[config.mk]
export PLATFORM = asap7
export DESIGN_NAME = timer_arbiter
export DESIGN_NICKNAME = d
export VERILOG_FILES = /design/src/rtl/timer_arbiter.sv
export SDC_FILE = /design/constraint.sdc
export NUM_CORES = 1
export LEC_CHECK = 0
export BUFFER_PORTS_ARGS = -buffer_cell BUFx4_ASAP7_75t_R
export CAP_MARGIN = 20
export CORE_ASPECT_RATIO = 1.25
export CORE_UTILIZATION = 60
export CORNER = WC
export DETAILED_ROUTE_END_ITERATION = 8
export GPL_TIMING_DRIVEN = 1
export PLACE_DENSITY = 0.87
export REMOVE_ABC_BUFFERS = 1
export SETUP_SLACK_MARGIN = 15.0
export SLEW_MARGIN = 0
export SYNTH_ARGS = -nofsm -noshare
export SYNTH_HDL_FRONTEND = slang
export SYNTH_SLANG_ARGS = --single-unit
export TNS_END_PERCENT = 30
[constraint.sdc]
# times in ps, capacitances in fF
create_clock -name clk -period 1290 [get_ports clk]
set_input_delay 258 -clock clk [delete_from_list [all_inputs] [get_ports clk]]
set_output_delay 258 -clock clk [all_outputs]
set_load 5 [all_outputs]
[src/rtl/timer_arbiter.sv]
// Round-robin arbiter that lends one shared N-bit interval counter to R requesters.
// A granted requester is timed up to its latched ceiling and then receives a one-cycle done pulse.
module timer_arbiter #(
    parameter int N = 8,
    parameter int R = 4
) (
    input  logic           clk,
    input  logic           n_reset,
    input  logic [R-1:0]   req,
    input  logic [R*N-1:0] ceiling,
    input  logic           abort,
    output logic [R-1:0]   gnt,
    output logic [R-1:0]   done,
    output logic           busy,
    output logic [N-1:0]   count
);

    localparam int IW = (R > 1) ? $clog2(R) : 1;

    typedef enum logic [1:0] {
        IDLE   = 2'd0,
        COUNT  = 2'd1,
        FINISH = 2'd2
    } state_t;

    state_t        state_reg;
    logic [IW-1:0] ptr_reg;
    logic [IW-1:0] idx_reg;
    logic [N-1:0]  ceil_reg;
    logic [N-1:0]  count_reg;
    logic [R-1:0]  gnt_reg;
    logic [R-1:0]  done_reg;
    logic          hold_reg;   // forces one idle cycle after every interval ends

    logic [N-1:0]  ceil_slice [R];
    logic          found;
    logic [IW-1:0] win;
    logic [IW-1:0] idx_inc;

    generate
        for (genvar gi = 0; gi < R; gi++) begin : g_slice
            assign ceil_slice[gi] = ceiling[gi*N +: N];
        end
    endgenerate

    // First requesting index at or above ptr, wrapping past R-1 back to 0.
    always_comb begin : p_pick
        int            j;
        logic [IW-1:0] jx;
        found = 1'b0;
        win   = '0;
        j     = 0;
        jx    = '0;
        for (int k = 0; k < R; k++) begin
            j = int'(ptr_reg) + k;
            if (j >= R) begin
                j = j - R;
            end
            jx = IW'(j);
            if (!found && req[jx]) begin
                found = 1'b1;
                win   = jx;
            end
        end
    end

    assign idx_inc = (idx_reg == IW'(R - 1)) ? '0 : idx_reg + IW'(1);

    always_ff @(posedge clk or negedge n_reset) begin
        if (!n_reset) begin
            state_reg <= IDLE;
            ptr_reg   <= '0;
            idx_reg   <= '0;
            ceil_reg  <= '0;
            count_reg <= '0;
            gnt_reg   <= '0;
            done_reg  <= '0;
            hold_reg  <= 1'b0;
        end else begin
            case (state_reg)
                IDLE: begin
                    done_reg <= '0;
                    if (hold_reg) begin
                        hold_reg <= 1'b0;
                    end else if (!abort && found) begin
                        idx_reg   <= win;
                        ceil_reg  <= ceil_slice[win];
                        count_reg <= '0;
                        gnt_reg   <= R'(1) << win;
                        state_reg <= COUNT;
                    end
                end
                COUNT: begin
                    if (abort || !req[idx_reg]) begin
                        state_reg <= IDLE;
                        gnt_reg   <= '0;
                        count_reg <= '0;
                        ptr_reg   <= idx_inc;
                        hold_reg  <= 1'b1;
                    end else if (count_reg == ceil_reg) begin
                        state_reg <= FINISH;
                        done_reg  <= gnt_reg;
                    end else begin
                        count_reg <= count_reg + N'(1);
                    end
                end
                FINISH: begin
                    state_reg <= IDLE;
                    gnt_reg   <= '0;
                    done_reg  <= '0;
                    count_reg <= '0;
                    ptr_reg   <= idx_inc;
                    hold_reg  <= 1'b1;
                end
                default: begin
                    state_reg <= IDLE;
                    gnt_reg   <= '0;
                    done_reg  <= '0;
                    count_reg <= '0;
                end
            endcase
        end
    end

    // An abort arriving during FINISH must still suppress the pulse, so it gates the output directly.
    assign done  = done_reg & ~{R{abort}};
    assign gnt   = gnt_reg;
    assign busy  = (state_reg != IDLE);
    assign count = count_reg;

endmodule

==> results.md, run 1 <==
| Result | Reported | Unit |
|---|---|---|
| Result of the run | completed | - |
| Top cell type's share of synthesized area | 33.7 | % |
| Comb pwr share | 53.2 | % |
| Number of endpoints failing setup at the final stage | 0 | - |
| Area inside the core boundary | 56.5 | um2 |
| Overflow after GRT | 0 | - |
| Arrival time at the worst endpoint | 372 | ps |
| Max Fclk | 1590 | MHz |
| Fill cell instance count of the final layout | 293 | - |
| # resized after CTS | 0 | - |
| M3 usage in global routing | 20.6 | % |
| Top post-synthesis cells by area | DFFASRHQNx1_ASAP7_75t_R (34%), NAND2x1_ASAP7_75t_R (5.8%), OA221x2_ASAP7_75t_R (4.7%), AO21x1_ASAP7_75t_R (4.5%), INVx1_ASAP7_75t_R (4.5%) | - |
| Clock edge transition at the registers on the reported setup and hold paths | 48 | ps |
| Number of buffers inserted during clock tree synthesis | 5 | - |
| Routed wl M4 | 58 | um |
| Buffers inserted during post-CTS setup optimization | 0 | - |
| Routed via count | 2,613 | - |
| Largest area contributor in the netlist | DFFASRHQNx1_ASAP7_75t_R | - |
| Cell leakage power | 430 | nW |
| Multi-input gate area in the final layout | 19.7 | um2 |
| Iter 0 DRT Violations | 43 | - |
| Setup TNS | 0 | ps |
| Crit start category | input port | - |
| Setup skew after layout | 8.42 | ps |
| Detail-routed via count per cell | 6.73 | - |
| GR Util All Layers | 9.58 | % |
| Endpoint with the worst hold slack | done_reg[2] | - |
| Wire length of the first global-routing pass | 1.14 | mm |
| First-pass iteration count of the detailed router | 2 | - |
| Part of the power in the clock network | 13.6 | % |
| Global placement routability congestion | 0.531 | - |
| CTS tree | built | - |
| Unrepaired setup endpoints after global routing | no | - |
| Routed length per placed instance | 1.79 | um |
| Source-to-sink clock delay at the later pin of the worst-skew pair | 76 | ps |
| Highest fanout seen on the critical path | 8 | - |
| Worst reg2reg path endpoint | ceil_reg[2] | - |
| Worst hold start | gnt[2] | - |
| FF-to-FF setup slack | 729 | ps |
| Leading register cell type out of synthesis | DFFASRHQNx1_ASAP7_75t_R | - |
| Number of top-level design ports | 56 | - |
| Detailed-routing wirelength on M2 | 222 | um |
| Async SR Flop Fraction | 100 | % |
| Wirelength, routed | 696 | um |
| Post-synthesis share of cell area spent on and, or, nand and nor gates | 21.3 | % |
| Global routing's busiest layer | M3 | - |
| Sequential group share of total power | 33.2 | % |
| Slew Viols, Final | 0 | - |
| Shortest period the worst path allows | 630 | ps |
| Final cell count without fillers | 388 | - |
| Proportion of layout cells with a drive suffix above 1 | 33.7 | % |
| Total die area | 92.8 | um2 |
| Crit end category | output pin | - |
| Xor/xnor cell area share of the yosys netlist | 4.14 | % |
| Crit-path max cell delay | 46 | ps |
| Clock net sink count | 31 | - |
| Part of the cycle the worst path needs | 48.8 | % |
| Count of state elements after synthesis | 31 | - |
| Worst Max-Slew Pin Slew | 260 | ps |
| Initial cell density of the core | 61.8 | % |
| Most used cell, CP | BUFx4_ASAP7_75t_R | - |
| Number of hold-repair buffers added at the cts stage | 0 | - |
| Dominant combinational cell family by area after synthesis | compound AO/OA/AOI/OAI gates | - |
| Number of antenna cells inserted | 0 | - |
| Deepest clock path buffer count | 2 | - |
| Number of nets in the final layout | 364 | - |
| Wire length on M3 | 377 | um |
| Global routing usage on M4 | 2.82 | % |
| Launch point of the worst reg-to-reg path | ptr_reg[1] | - |
| Maximum number of pins on one net before global-route repair | 32 | - |
| Number of design rule violations left after detail routing | 0 | - |
| Vertical extent of the die | 10.5 | um |
| Worst-path cell chain | BUFx4, NOR2x1, BUFx4 | - |
| Storage cell area | 11.8 | um2 |
| Fin. Hold Viols | 0 | - |
| Compound-Gate Fraction of Synth Area | 30.9 | % |
| Type of the setup path with the least slack | input port to output pin | - |
| Chip Width | 8.82 | um |
| Hold/Removal Path Class | flip-flop to flip-flop | - |
| Global routing usage on M2 | 19.2 | % |
| Unique cell type count in the Yosys netlist | 36 | - |
| Switching Share | 42.6 | % |
| Placed cells | 380 | - |
| Site row count | 31 | - |
| Worst voltage drop across the vdd grid | 0.715 | mV |
| Number of cells traversed by the worst hold path | 1 | - |
| PwrDens | 2720 | nW/um2 |
| Sequential cell area fraction in the yosys report | 33.7 | % |
| Switching pwr | 49.4 | uW |
| Cell area after technology mapping | 34.9 | um2 |
| CP max stage cell | BUFx4_ASAP7_75t_R | - |
| Max-Slew Margin vs Limit | 18.9 | % |
| Post-synthesis cell count | 255 | - |
| Share of synthesized cell area in full adder, half adder and majority cells | 0 | % |
| P&R area growth vs syn | 22.0 | % |
| Vias in the first global route | 2,504 | - |
| Port Buf Inserts | 55 | - |
| FF-to-FF path depth | 5 | - |
| Required arrival time at the worst endpoint | 1032 | ps |
| Post-detailed-placement half-perimeter wirelength | 556 | um |
| Post-Syn Area per Cell | 0.137 | um2 |
| Root Driver | BUFx2_ASAP7_75t_R | - |
| Max capacitance violation total | 0 | - |
| Depth of the CTS H-tree | 2 | - |
| Warning count from the yosys run | 1 | - |
| Design internal power | 66.1 | uW |
| Remaining number of nets flagged by the antenna check after routing | 0 | - |
[layout make-up]
class                   count  area share [%]
inverters                  36            3.70
repair buffers             55            13.2
tie cells                  31            3.18
clock inverters             1           0.171
flip-flops and latches     31            27.6
multi-input cells         165            46.2
clock buffers               7            1.75
well taps                  62            4.25
[layer usage]
layer / vias to the layer above / share of wire, %
M6: 0 / 0
M2: 1391 / 32
M4: 38 / 8.3
M1: 1004 / -
M3: 180 / 54
M5: 0 / 5.5
M7: - / 0
[layout by cell type, fill, tap and decap left out, types with 2 or more instances in the layout]
master	n
NOR2x1_ASAP7_75t_R	13
AO221x1_ASAP7_75t_R	4
OA211x2_ASAP7_75t_R	5
XNOR2x2_ASAP7_75t_R	8
OAI21x1_ASAP7_75t_R	3
OAI22x1_ASAP7_75t_R	4
AND4x1_ASAP7_75t_R	8
AOI211x1_ASAP7_75t_R	5
NOR3x1_ASAP7_75t_R	2
AO21x1_ASAP7_75t_R	18
NAND2x1_ASAP7_75t_R	23
DFFASRHQNx1_ASAP7_75t_R	31
INVx1_ASAP7_75t_R	36
AO22x1_ASAP7_75t_R	4
OA21x2_ASAP7_75t_R	9
AND2x2_ASAP7_75t_R	9
AOI21x1_ASAP7_75t_R	2
OR2x2_ASAP7_75t_R	3
AND3x1_ASAP7_75t_R	6
OR4x1_ASAP7_75t_R	2
AOI221x1_ASAP7_75t_R	7
OA31x2_ASAP7_75t_R	2
OA221x2_ASAP7_75t_R	7
AO32x1_ASAP7_75t_R	5
OR3x1_ASAP7_75t_R	9
BUFx4_ASAP7_75t_R	55
TIEHIx1_ASAP7_75t_R	31
BUFx2_ASAP7_75t_R	5
[per-stage QoR]
stage / util, % / worst slack [ps] / hold WS, ps / power [mW] / area (um2)
finish: 75.4 / 660 / 77.2 / 0.116 / 42.6
global route: 75.4 / 657 / 78.2 / 0.120 / 42.6
CTS: 75.4 / 660 / 76.5 / 0.115 / 42.6
detailed placement: 73.9 / 607 / 81.5 / 0.0999 / 41.8
global placement: 73.9 / 617 / 81.5 / 0.0990 / 41.8
floorplan: - / 702 / 80.1 / 0.0863 / 34.3
[worst max-delay path: cells and delay by family]
family | cells | cell delay [ps]
and+or+nand+nor | 1 | 20
buffers and inverters | 2 | 93
[cells in the mapped netlist, types with 3 or more instances]
master	n
NAND2x1_ASAP7_75t_R	23
OAI22x1_ASAP7_75t_R	4
OR2x2_ASAP7_75t_R	3
AO32x1_ASAP7_75t_R	5
AO22x1_ASAP7_75t_R	4
BUFx2_ASAP7_75t_R	15
OA211x2_ASAP7_75t_R	5
DFFASRHQNx1_ASAP7_75t_R	31
AO21x1_ASAP7_75t_R	18
AND3x1_ASAP7_75t_R	6
AND4x1_ASAP7_75t_R	8
OR3x1_ASAP7_75t_R	9
OA21x2_ASAP7_75t_R	9
AO221x1_ASAP7_75t_R	4
OA221x2_ASAP7_75t_R	7
BUFx6f_ASAP7_75t_R	3
INVx1_ASAP7_75t_R	36
XNOR2x2_ASAP7_75t_R	8
NOR2x1_ASAP7_75t_R	13
AOI211x1_ASAP7_75t_R	5
OAI21x1_ASAP7_75t_R	3
AND2x2_ASAP7_75t_R	9
BUFx3_ASAP7_75t_R	4
AOI221x1_ASAP7_75t_R	7
[worst max-delay path by stage]
stage / startpoint / end / slack, ps / cells after the start
after floorplan: req[1] / ceil_reg[1] / 702 / 5
after global placement: req[1] / ceil_reg[1] / 617 / 6
after detailed placement: req[1] / ceil_reg[2] / 607 / 6
after CTS: abort / done[0] / 660 / 3
after global routing: abort / done[0] / 657 / 3
final: abort / done[0] / 660 / 3
[cell families after synthesis]
logic type      Yosys count
compound gates           78
xor+xnor                  9
buf+inv                  58
flops                    31
other cells               1
simple gates             78
[power by group through the flow]
| stage | Clock (mW) | Sequential [mW] | Combinational [mW] |
|---|---|---|---|
| 2_1_floorplan | 0 | 0.0371 | 0.0492 |
| 3_3_place_gp | 0 | 0.0385 | 0.0605 |
| 3_5_place_dp | 0 | 0.0387 | 0.0612 |
| 4_1_cts | 0.0159 | 0.0382 | 0.0613 |
| 5_1_grt | 0.0166 | 0.0390 | 0.0644 |
| 6_report | 0.0158 | 0.0384 | 0.0617 |
(Power assumes the default switching activity.)
==> inputs of run 2 (changes only) <==
CORE_UTILIZATION = 56   (was 60)
PLACE_DENSITY = 0.82   (was 0.87)
clock period = 640 ps   (was 1290 ps; I/O delays follow)
==> run 2 against run 1 <==
  * First-iteration DRC count shrank 14%
  * Clock skew shrank 1.0 ps
  * Via count is 2.2% lower
  * Wire length decreased by 2.7%
  * Sequential power is 99% higher
  * Design area is 0.41% lower
  * Final cell count rose by 0.52%
  * Die area rose by 5.6%
  * Combinational power rose by 100%
  * Sequential cell count stayed put
  * Critical endpoint is now ceil_reg[2]
  * Highest routed layer unchanged
==> results.md, run 2 (synthesis gave the netlist of run 1 again) <==
| Result | Reported | Unit | vs previous |
|---|---|---|---|
| Result of the run | completed | - |  |
| FF-to-FF setup slack | 104 | ps | -625 ps |
| Part of the cycle the worst path needs | 83.8 | % |  |
| Hold/Removal Path Class | input port to async pin | - |  |
| # resized after CTS | 0 | - | unchanged |
| Area inside the core boundary | 60.7 | um2 | +7.4% |
| Required arrival time at the worst endpoint | 683 | ps | -349 ps |
| Root Driver | BUFx2_ASAP7_75t_R | - |  |
| Vias in the first global route | 2,477 | - | -1.1% |
| Commonest cells after routing, fill and taps aside | BUFx4_ASAP7_75t_R (55), INVx1_ASAP7_75t_R (36), DFFASRHQNx1_ASAP7_75t_R (31), TIEHIx1_ASAP7_75t_R (31), NAND2x1_ASAP7_75t_R (23) | - |  |
| Port Buf Inserts | 55 | - | unchanged |
| Maximum number of pins on one net before global-route repair | 32 | - | unchanged |
| Clock edge transition at the registers on the reported setup and hold paths | 47 | ps | about the same |
| Iter 0 DRT Violations | 37 | - | -14% |
| Routed via count | 2,556 | - | -2.2% |
| Commonest non-fill, non-tap cell in the layout | BUFx4_ASAP7_75t_R | - |  |
| Cell leakage power | 424 | nW | -1.3% |
| Crit end category | flip-flop | - |  |
| Routed length per placed instance | 1.74 | um | -3.2% |
| PwrDens | 5280 | nW/um2 | +94% |
| Post-detailed-placement half-perimeter wirelength | 547 | um | -1.6% |
| Deepest clock path buffer count | 2 | - | unchanged |
| Switching pwr | 97.6 | uW | +98% |
| Highest fanout seen on the critical path | 10 | - | +2 |
| Crit start category | flip-flop | - |  |
| Sequential group share of total power | 34.2 | % | +1.0 points |
| Fin. Hold Viols | 0 | - | unchanged |
| Max capacitance violation total | 0 | - | unchanged |
| Vertical extent of the die | 10.8 | um | +2.9% |
| CTS tree | built | - |  |
| Number of hold-repair buffers added at the cts stage | 0 | - | unchanged |
| Buffers inserted during post-CTS setup optimization | 0 | - | unchanged |
| Site row count | 32 | - | +3.2% |
| Comb pwr share | 55.5 | % | +2.3 points |
| Worst voltage drop across the vdd grid | 1.25 | mV | +75% |
| Initial cell density of the core | 57.5 | % | -4.2 points |
| Setup TNS | 0 | ps | unchanged |
| Clock net sink count | 31 | - | unchanged |
| Total power | 224 | uW | +93% |
| Type of the setup path with the least slack | flip-flop to flip-flop | - |  |
| Global placement routability congestion | 0.527 | - | -0.60% |
| Chip Width | 9.06 | um | +2.7% |
| Source-to-sink clock delay at the later pin of the worst-skew pair | 75 | ps | about the same |
| Depth of the CTS H-tree | 2 | - | unchanged |
| Unrepaired setup endpoints after global routing | no | - |  |
| GR Util All Layers | 8.98 | % | -0.59 points |
| Number of top-level design ports | 56 | - | unchanged |
| Arrival time at the worst endpoint | 579 | ps | +207 ps |
| Wire length of the first global-routing pass | 1.11 | mm | -2.9% |
| Detail-routed via count per cell | 6.55 | - | -2.7% |
| Overflow after GRT | 0 | - | unchanged |
| Remaining number of nets flagged by the antenna check after routing | 0 | - | unchanged |
| First-pass iteration count of the detailed router | 4 | - | +2 |
| Max Fclk | 1860 | MHz |  |
| Switching Share | 43.6 | % | +1.0 points |
| Slew Viols, Final | 0 | - | unchanged |
| P&R area growth vs syn | 21.5 | % |  |
| Max-Slew Margin vs Limit | 26.0 | % | +7.1 points |
| Part of the power in the clock network | 10.3 | % | -3.3 points |
| Number of endpoints failing setup at the final stage | 0 | - | unchanged |
| Worst Max-Slew Pin Slew | 237 | ps | -22.7 ps |
| Design internal power | 126 | uW | +90% |
| Setup skew after layout | 7.42 | ps | -0.996 ps |
| Wirelength, routed | 677 | um | -2.7% |
| Shortest period the worst path allows | 536 | ps |  |
| Total die area | 98.1 | um2 | +5.6% |
| Number of design rule violations left after detail routing | 0 | - | unchanged |
| Number of buffers inserted during clock tree synthesis | 5 | - | unchanged |
| Proportion of layout cells with a drive suffix above 1 | 33.7 | % | unchanged |
| Number of antenna cells inserted | 0 | - | unchanged |
| Number of nets in the final layout | 365 | - | +0.27% |
==> run 2: layout make-up <==
| type | instances | area (um2) |
|---|---|---|
| fillers | 330 | 18.3 |
| clock inverters | 1 | 0.0729 |
| multi-input cells | 165 | 19.7 |
| repair buffers | 56 | 5.69 |
| clock buffers | 6 | 0.437 |
| inverters | 36 | 1.57 |
| flip-flops and latches | 31 | 11.8 |
| well taps | 64 | 1.87 |
| tie cells | 31 | 1.36 |
==> run 2: per-layer routing <==
layer	global-route usage [%]	vias up	routed length, um
M7	0	-	0
M6	0	0	0
M2	18.5	1369	237
M1	-	1005	-
M5	4.42	0	39
M4	2.81	38	60
M3	18.3	144	339
==> run 2: power by group through the flow <==
stage                     registers (mW)  clock network (mW)  logic (mW)
final                             0.0765              0.0230       0.124
after global routing              0.0779              0.0242       0.130
after CTS                         0.0764              0.0231       0.124
after detailed placement          0.0777                   0       0.124
after global placement            0.0773                   0       0.122
after floorplan                   0.0746                   0      0.0990
==> run 2: worst paths after layout <==
kind | startpoint | endpoint | depth (start not counted)
setup / recovery | ptr_reg[1] | ceil_reg[2] | 5
hold / removal | n_reset | ceil_reg[2] | 1
setup reg to reg | ptr_reg[1] | ceil_reg[2] | 5
hold reg to reg | gnt[0] | done_reg[0] | 1
max in group asynchronous | n_reset | done_reg[1] | 1
min in group clk | gnt[0] | done_reg[0] | 1
==> run 2: through the flow <==
step                      worst slack, ps  instance area (um2)  hold WS [ps]  utilization (%)  std cells
after global routing                 85.9                 42.4          60.2             69.9        390
final                                 104                 42.4          63.8             69.9        390
after global placement                113                 41.9          82.2             69.1        383
after CTS                             108                 42.4          63.8             69.9        390
after floorplan                       150                 34.3          80.1                -        263
after detailed placement              103                 41.9          82.2             69.1        383
==> run 2: worst max-delay path: stages (launching register included) <==
cell	delay (ps)
DFFASRHQNx1_ASAP7_75t_R	136
INVx1_ASAP7_75t_R	54
AO21x1_ASAP7_75t_R	62
AOI221x1_ASAP7_75t_R	119
OA221x2_ASAP7_75t_R	106
AOI221x1_ASAP7_75t_R	24
==> inputs of run 3 (changes only) <==
ABC_AREA = 1   (was unset)
CORE_UTILIZATION = 57   (was 56)
PLACE_DENSITY = 0.83   (was 0.82)
clock period = 535 ps   (was 640 ps; I/O delays follow)
==> run 3 against run 2 <==
  * Non-clock buffer count grew 48
  * Sequential share of layout area shrank 5.3 points
  * Final cell count grew 25%
  * Setup slack lost 87 ps
  * Sequential cell count is the same
  * Wire length grew 15%
  * Worst hold slack lost 23 ps
  * Area after synthesis grew 10%
  * Design area grew 24%
  * Count of clock-buffer cells in the layout grew 1
  * Core utilization grew 11 points
  * Global-route usage grew 0.24 points
  * Critical endpoint is now ceil_reg[0]
  * Highest routed layer unchanged
==> results.md, run 3 <==
| Result | Reported | Unit | vs previous |
|---|---|---|---|
| CTS tree | built | - |  |
| Top post-synthesis cells by area | DFFASRHQNx1_ASAP7_75t_R (30%), OAI21x1_ASAP7_75t_R (8.8%), NOR2x1_ASAP7_75t_R (8.4%), NAND2x1_ASAP7_75t_R (7.5%), XOR2x2_ASAP7_75t_R (5.4%) | - |  |
| FF-to-FF path depth | 14 | - | +9 |
| Routed via count | 2,867 | - | +12% |
| Maximum number of pins on one net before global-route repair | 32 | - | unchanged |
| Post-Syn Area per Cell | 0.133 | um2 | -2.9% |
| PwrDens | 10,900 | nW/um2 | +110% |
| Wirelength, routed | 779 | um | +15% |
| Number of buffers inserted during clock tree synthesis | 5 | - | unchanged |
| P&R area growth vs syn | 35.9 | % |  |
| Crit start category | flip-flop | - |  |
| Highest fanout seen on the critical path | 8 | - | -2 |
| Cell leakage power | 581 | nW | +37% |
| Unrepaired setup endpoints after global routing | yes | - |  |
| Unique cell type count in the Yosys netlist | 32 | - | -11% |
| Vias in the first global route | 2,799 | - | +13% |
| Chip Width | 9.36 | um | +3.3% |
| Number of endpoints failing setup at the final stage | 0 | - | unchanged |
| Count of state elements after synthesis | 31 | - | unchanged |
| Post-detailed-placement half-perimeter wirelength | 567 | um | +3.7% |
| Deepest clock path buffer count | 2 | - | unchanged |
| Arrival time at the worst endpoint | 564 | ps | -15 ps |
| Remaining number of nets flagged by the antenna check after routing | 0 | - | unchanged |
| Shortest period the worst path allows | 518 | ps | -18.5 ps |
| Fill cell instance count of the final layout | 288 | - | -13% |
| Source-to-sink clock delay at the later pin of the worst-skew pair | 77 | ps | about the same |
| Initial cell density of the core | 59.4 | % | +1.8 points |
| FF-to-FF setup slack | 17 | ps | -87 ps |
| Proportion of layout cells with a drive suffix above 1 | 41.0 | % | +7.2 points |
| Top cell types by occurrence after synthesis | INVx1_ASAP7_75t_R (39), NOR2x1_ASAP7_75t_R (37), NAND2x1_ASAP7_75t_R (33), DFFASRHQNx1_ASAP7_75t_R (31), OAI21x1_ASAP7_75t_R (29) | - |  |
| Vertical extent of the die | 11.2 | um | +3.4% |
| Overflow after GRT | 0 | - | unchanged |
| Fin. Hold Viols | 0 | - | unchanged |
| Total die area | 105 | um2 | +6.8% |
| Part of the cycle the worst path needs | 96.8 | % | +13 points |
| Commonest cells after routing, fill and taps aside | BUFx4_ASAP7_75t_R (55), INVx1_ASAP7_75t_R (38), NOR2x1_ASAP7_75t_R (33) | - |  |
| Most common cell in the netlist | INVx1_ASAP7_75t_R | - |  |
| Root Driver | BUFx2_ASAP7_75t_R | - |  |
| Number of top-level design ports | 56 | - | unchanged |
| Type of the setup path with the least slack | flip-flop to flip-flop | - |  |
| Worst Max-Slew Pin Slew | 114 | ps | -123 ps |
| Global placement routability congestion | 0.526 | - | -0.34% |
| Site row count | 33 | - | +3.1% |
| Leading register cell type out of synthesis | DFFASRHQNx1_ASAP7_75t_R | - |  |
| Required arrival time at the worst endpoint | 582 | ps | -102 ps |
| GR Util All Layers | 9.23 | % | +0.24 points |
| Max-Slew Margin vs Limit | 64.5 | % | +39 points |
| Routed length per placed instance | 1.60 | um | -7.7% |
| Iter 0 DRT Violations | 19 | - | -49% |
| Slew Viols, Final | 0 | - | unchanged |
| Worst reg2reg path endpoint | ceil_reg[0] | - |  |
| Clock edge transition at the registers on the reported setup and hold paths | 47 | ps | about the same |
| Worst setup path start | ptr_reg[0] | - |  |
| Wire length of the first global-routing pass | 1.24 | mm | +12% |
| Number of hold-repair buffers added at the cts stage | 0 | - | unchanged |
| Worst voltage drop across the vdd grid | 4.34 | mV | +250% |
| First-pass iteration count of the detailed router | 4 | - | unchanged |
| Clock net sink count | 31 | - | unchanged |
| Hold/Removal Path Class | input port to async pin | - |  |
| Result of the run | completed | - |  |
| Port Buf Inserts | 55 | - | unchanged |
| Crit end category | flip-flop | - |  |
| Number of nets in the final layout | 458 | - | +25% |
| Final cell count without fillers | 486 | - | +25% |
| Max capacitance violation total | 0 | - | unchanged |
| Largest area contributor in the netlist | DFFASRHQNx1_ASAP7_75t_R | - |  |
| Detail-routed via count per cell | 5.90 | - | -10% |
| Number of design rule violations left after detail routing | 0 | - | unchanged |
| Area inside the core boundary | 65.0 | um2 | +7.1% |
| Cell area after technology mapping | 38.6 | um2 | +10% |
| Launch point of the worst reg-to-reg path | ptr_reg[0] | - |  |
| Max Fclk | 1930 | MHz | +3.6% |
| Sequential cell area fraction in the yosys report | 30.5 | % | -3.2 points |
| Post-synthesis cell count | 290 | - | +14% |
| Top cell type's share of synthesized area | 30.5 | % | -3.2 points |
| Warning count from the yosys run | 1 | - | unchanged |
| Placed cells | 445 | - | +16% |
| Depth of the CTS H-tree | 2 | - | unchanged |
| Commonest non-fill, non-tap cell in the layout | BUFx4_ASAP7_75t_R | - |  |
| Async SR Flop Fraction | 100 | % | unchanged |
| Setup skew after layout | 7.74 | ps | +0.320 ps |
| Final Core Density | 80.7 | % | +11 points |
| Number of antenna cells inserted | 0 | - | unchanged |
-- run 3: cell types whose count changed after synthesis, moves of 8 or more --
cell,before,now
AND4x1_ASAP7_75t_R,8,0
BUFx2_ASAP7_75t_R,15,2
NAND2x1_ASAP7_75t_R,23,33
NOR2x1_ASAP7_75t_R,13,37
NOR2x2_ASAP7_75t_R,0,9
OA21x2_ASAP7_75t_R,9,1
OAI21x1_ASAP7_75t_R,3,29
XOR2x2_ASAP7_75t_R,1,13
-- run 3: worst max-delay path, cell delays in order (launching register included) --
cell	delay [ps]
DFFASRHQNx1_ASAP7_75t_R	101
BUFx6f_ASAP7_75t_R	40
BUFx6f_ASAP7_75t_R	29
INVx6_ASAP7_75t_R	15
NAND2x2_ASAP7_75t_R	20
AOI21x1_ASAP7_75t_R	40
NOR2x2_ASAP7_75t_R	30
AND2x4_ASAP7_75t_R	35
OAI21x1_ASAP7_75t_R	26
BUFx3_ASAP7_75t_R	42
BUFx12f_ASAP7_75t_R	32
NOR2x2_ASAP7_75t_R	15
OAI21x1_ASAP7_75t_R	22
NAND2x1_ASAP7_75t_R	18
OAI21x1_ASAP7_75t_R	18
-- run 3: logic make-up after synthesis --
| family | count (synthesis) | synth area share [%] |
|---|---|---|
| AOI/OAI and AO/OA | 72 | 22.0 |
| and+or+nand+nor | 116 | 30.6 |
| buffers and inverters | 54 | 10.1 |
| xor gates and xnor gates | 16 | 6.69 |
| DFF | 31 | 30.5 |
| other | 1 | 0.113 |
-- run 3: repair_timing --
action	4_1_cts	5_1_grt
resized for setup	10	32
pin swaps	9	33
setup buffers	17	15
gates cloned	1	0
endpoints found under the setup margin	7	21
-- run 3: worst max-delay path by stage --
stage	endpoint	cells after the start	slack, ps
after floorplan	gnt[0]	9	-286
after global placement	ceil_reg[1]	12	8
after detailed placement	ceil_reg[1]	12	1
after CTS	ceil_reg[5]	14	9
after global routing	ceil_reg[1]	13	-2
final	ceil_reg[0]	14	17
-- run 3: final cells by class --
type                            count  area, um2  area share, %
Multi-Input combinational cell    204       23.6           45.0
Sequential cell                    31       11.8           22.4
Timing Repair Buffer              104       11.0           21.0
Inverter                           42       1.97           3.76
Tap cell                           66       1.92           3.67
Tie cell                           31       1.36           2.59
Clock buffer                        7      0.744           1.42
Clock inverter                      1     0.0729          0.139
-- run 3: report_power, final --
part,internal [mW],switching [mW]
combinational,0.217,0.240
clock,0.0191,0.0190
sequential,0.0648,0.0122
-- run 3: per-layer routing --
layer  wire length [um]  global-route usage (%)  vias up  part of all wire (%)
M1                    -                       -     1148                     -
M2                  250                    17.9     1537                    32
M3                  431                    21.0      141                    55
M4                   58                    2.85       41                   7.4
M5                   39                    2.82        0                   5.0
M6                    0                       0        0                     0
M7                    0                       0        -                     0
-- run 3: through the flow --
step / setup TNS, ps / power (mW) / hold WS (ps) / area, um2 / setup slack (ps)
after floorplan: -4121 / 0.365 / 78.8 / 37.9 / -286
after global placement: 0 / 0.421 / 81.8 / 47.0 / 8.09
after detailed placement: 0 / 0.425 / 83.2 / 47.0 / 1.19
after CTS: 0 / 0.510 / 42.1 / 49.7 / 9.10
after global routing: -2.85 / 0.593 / 38.4 / 52.4 / -1.61
final: 0 / 0.572 / 40.8 / 52.4 / 17.1
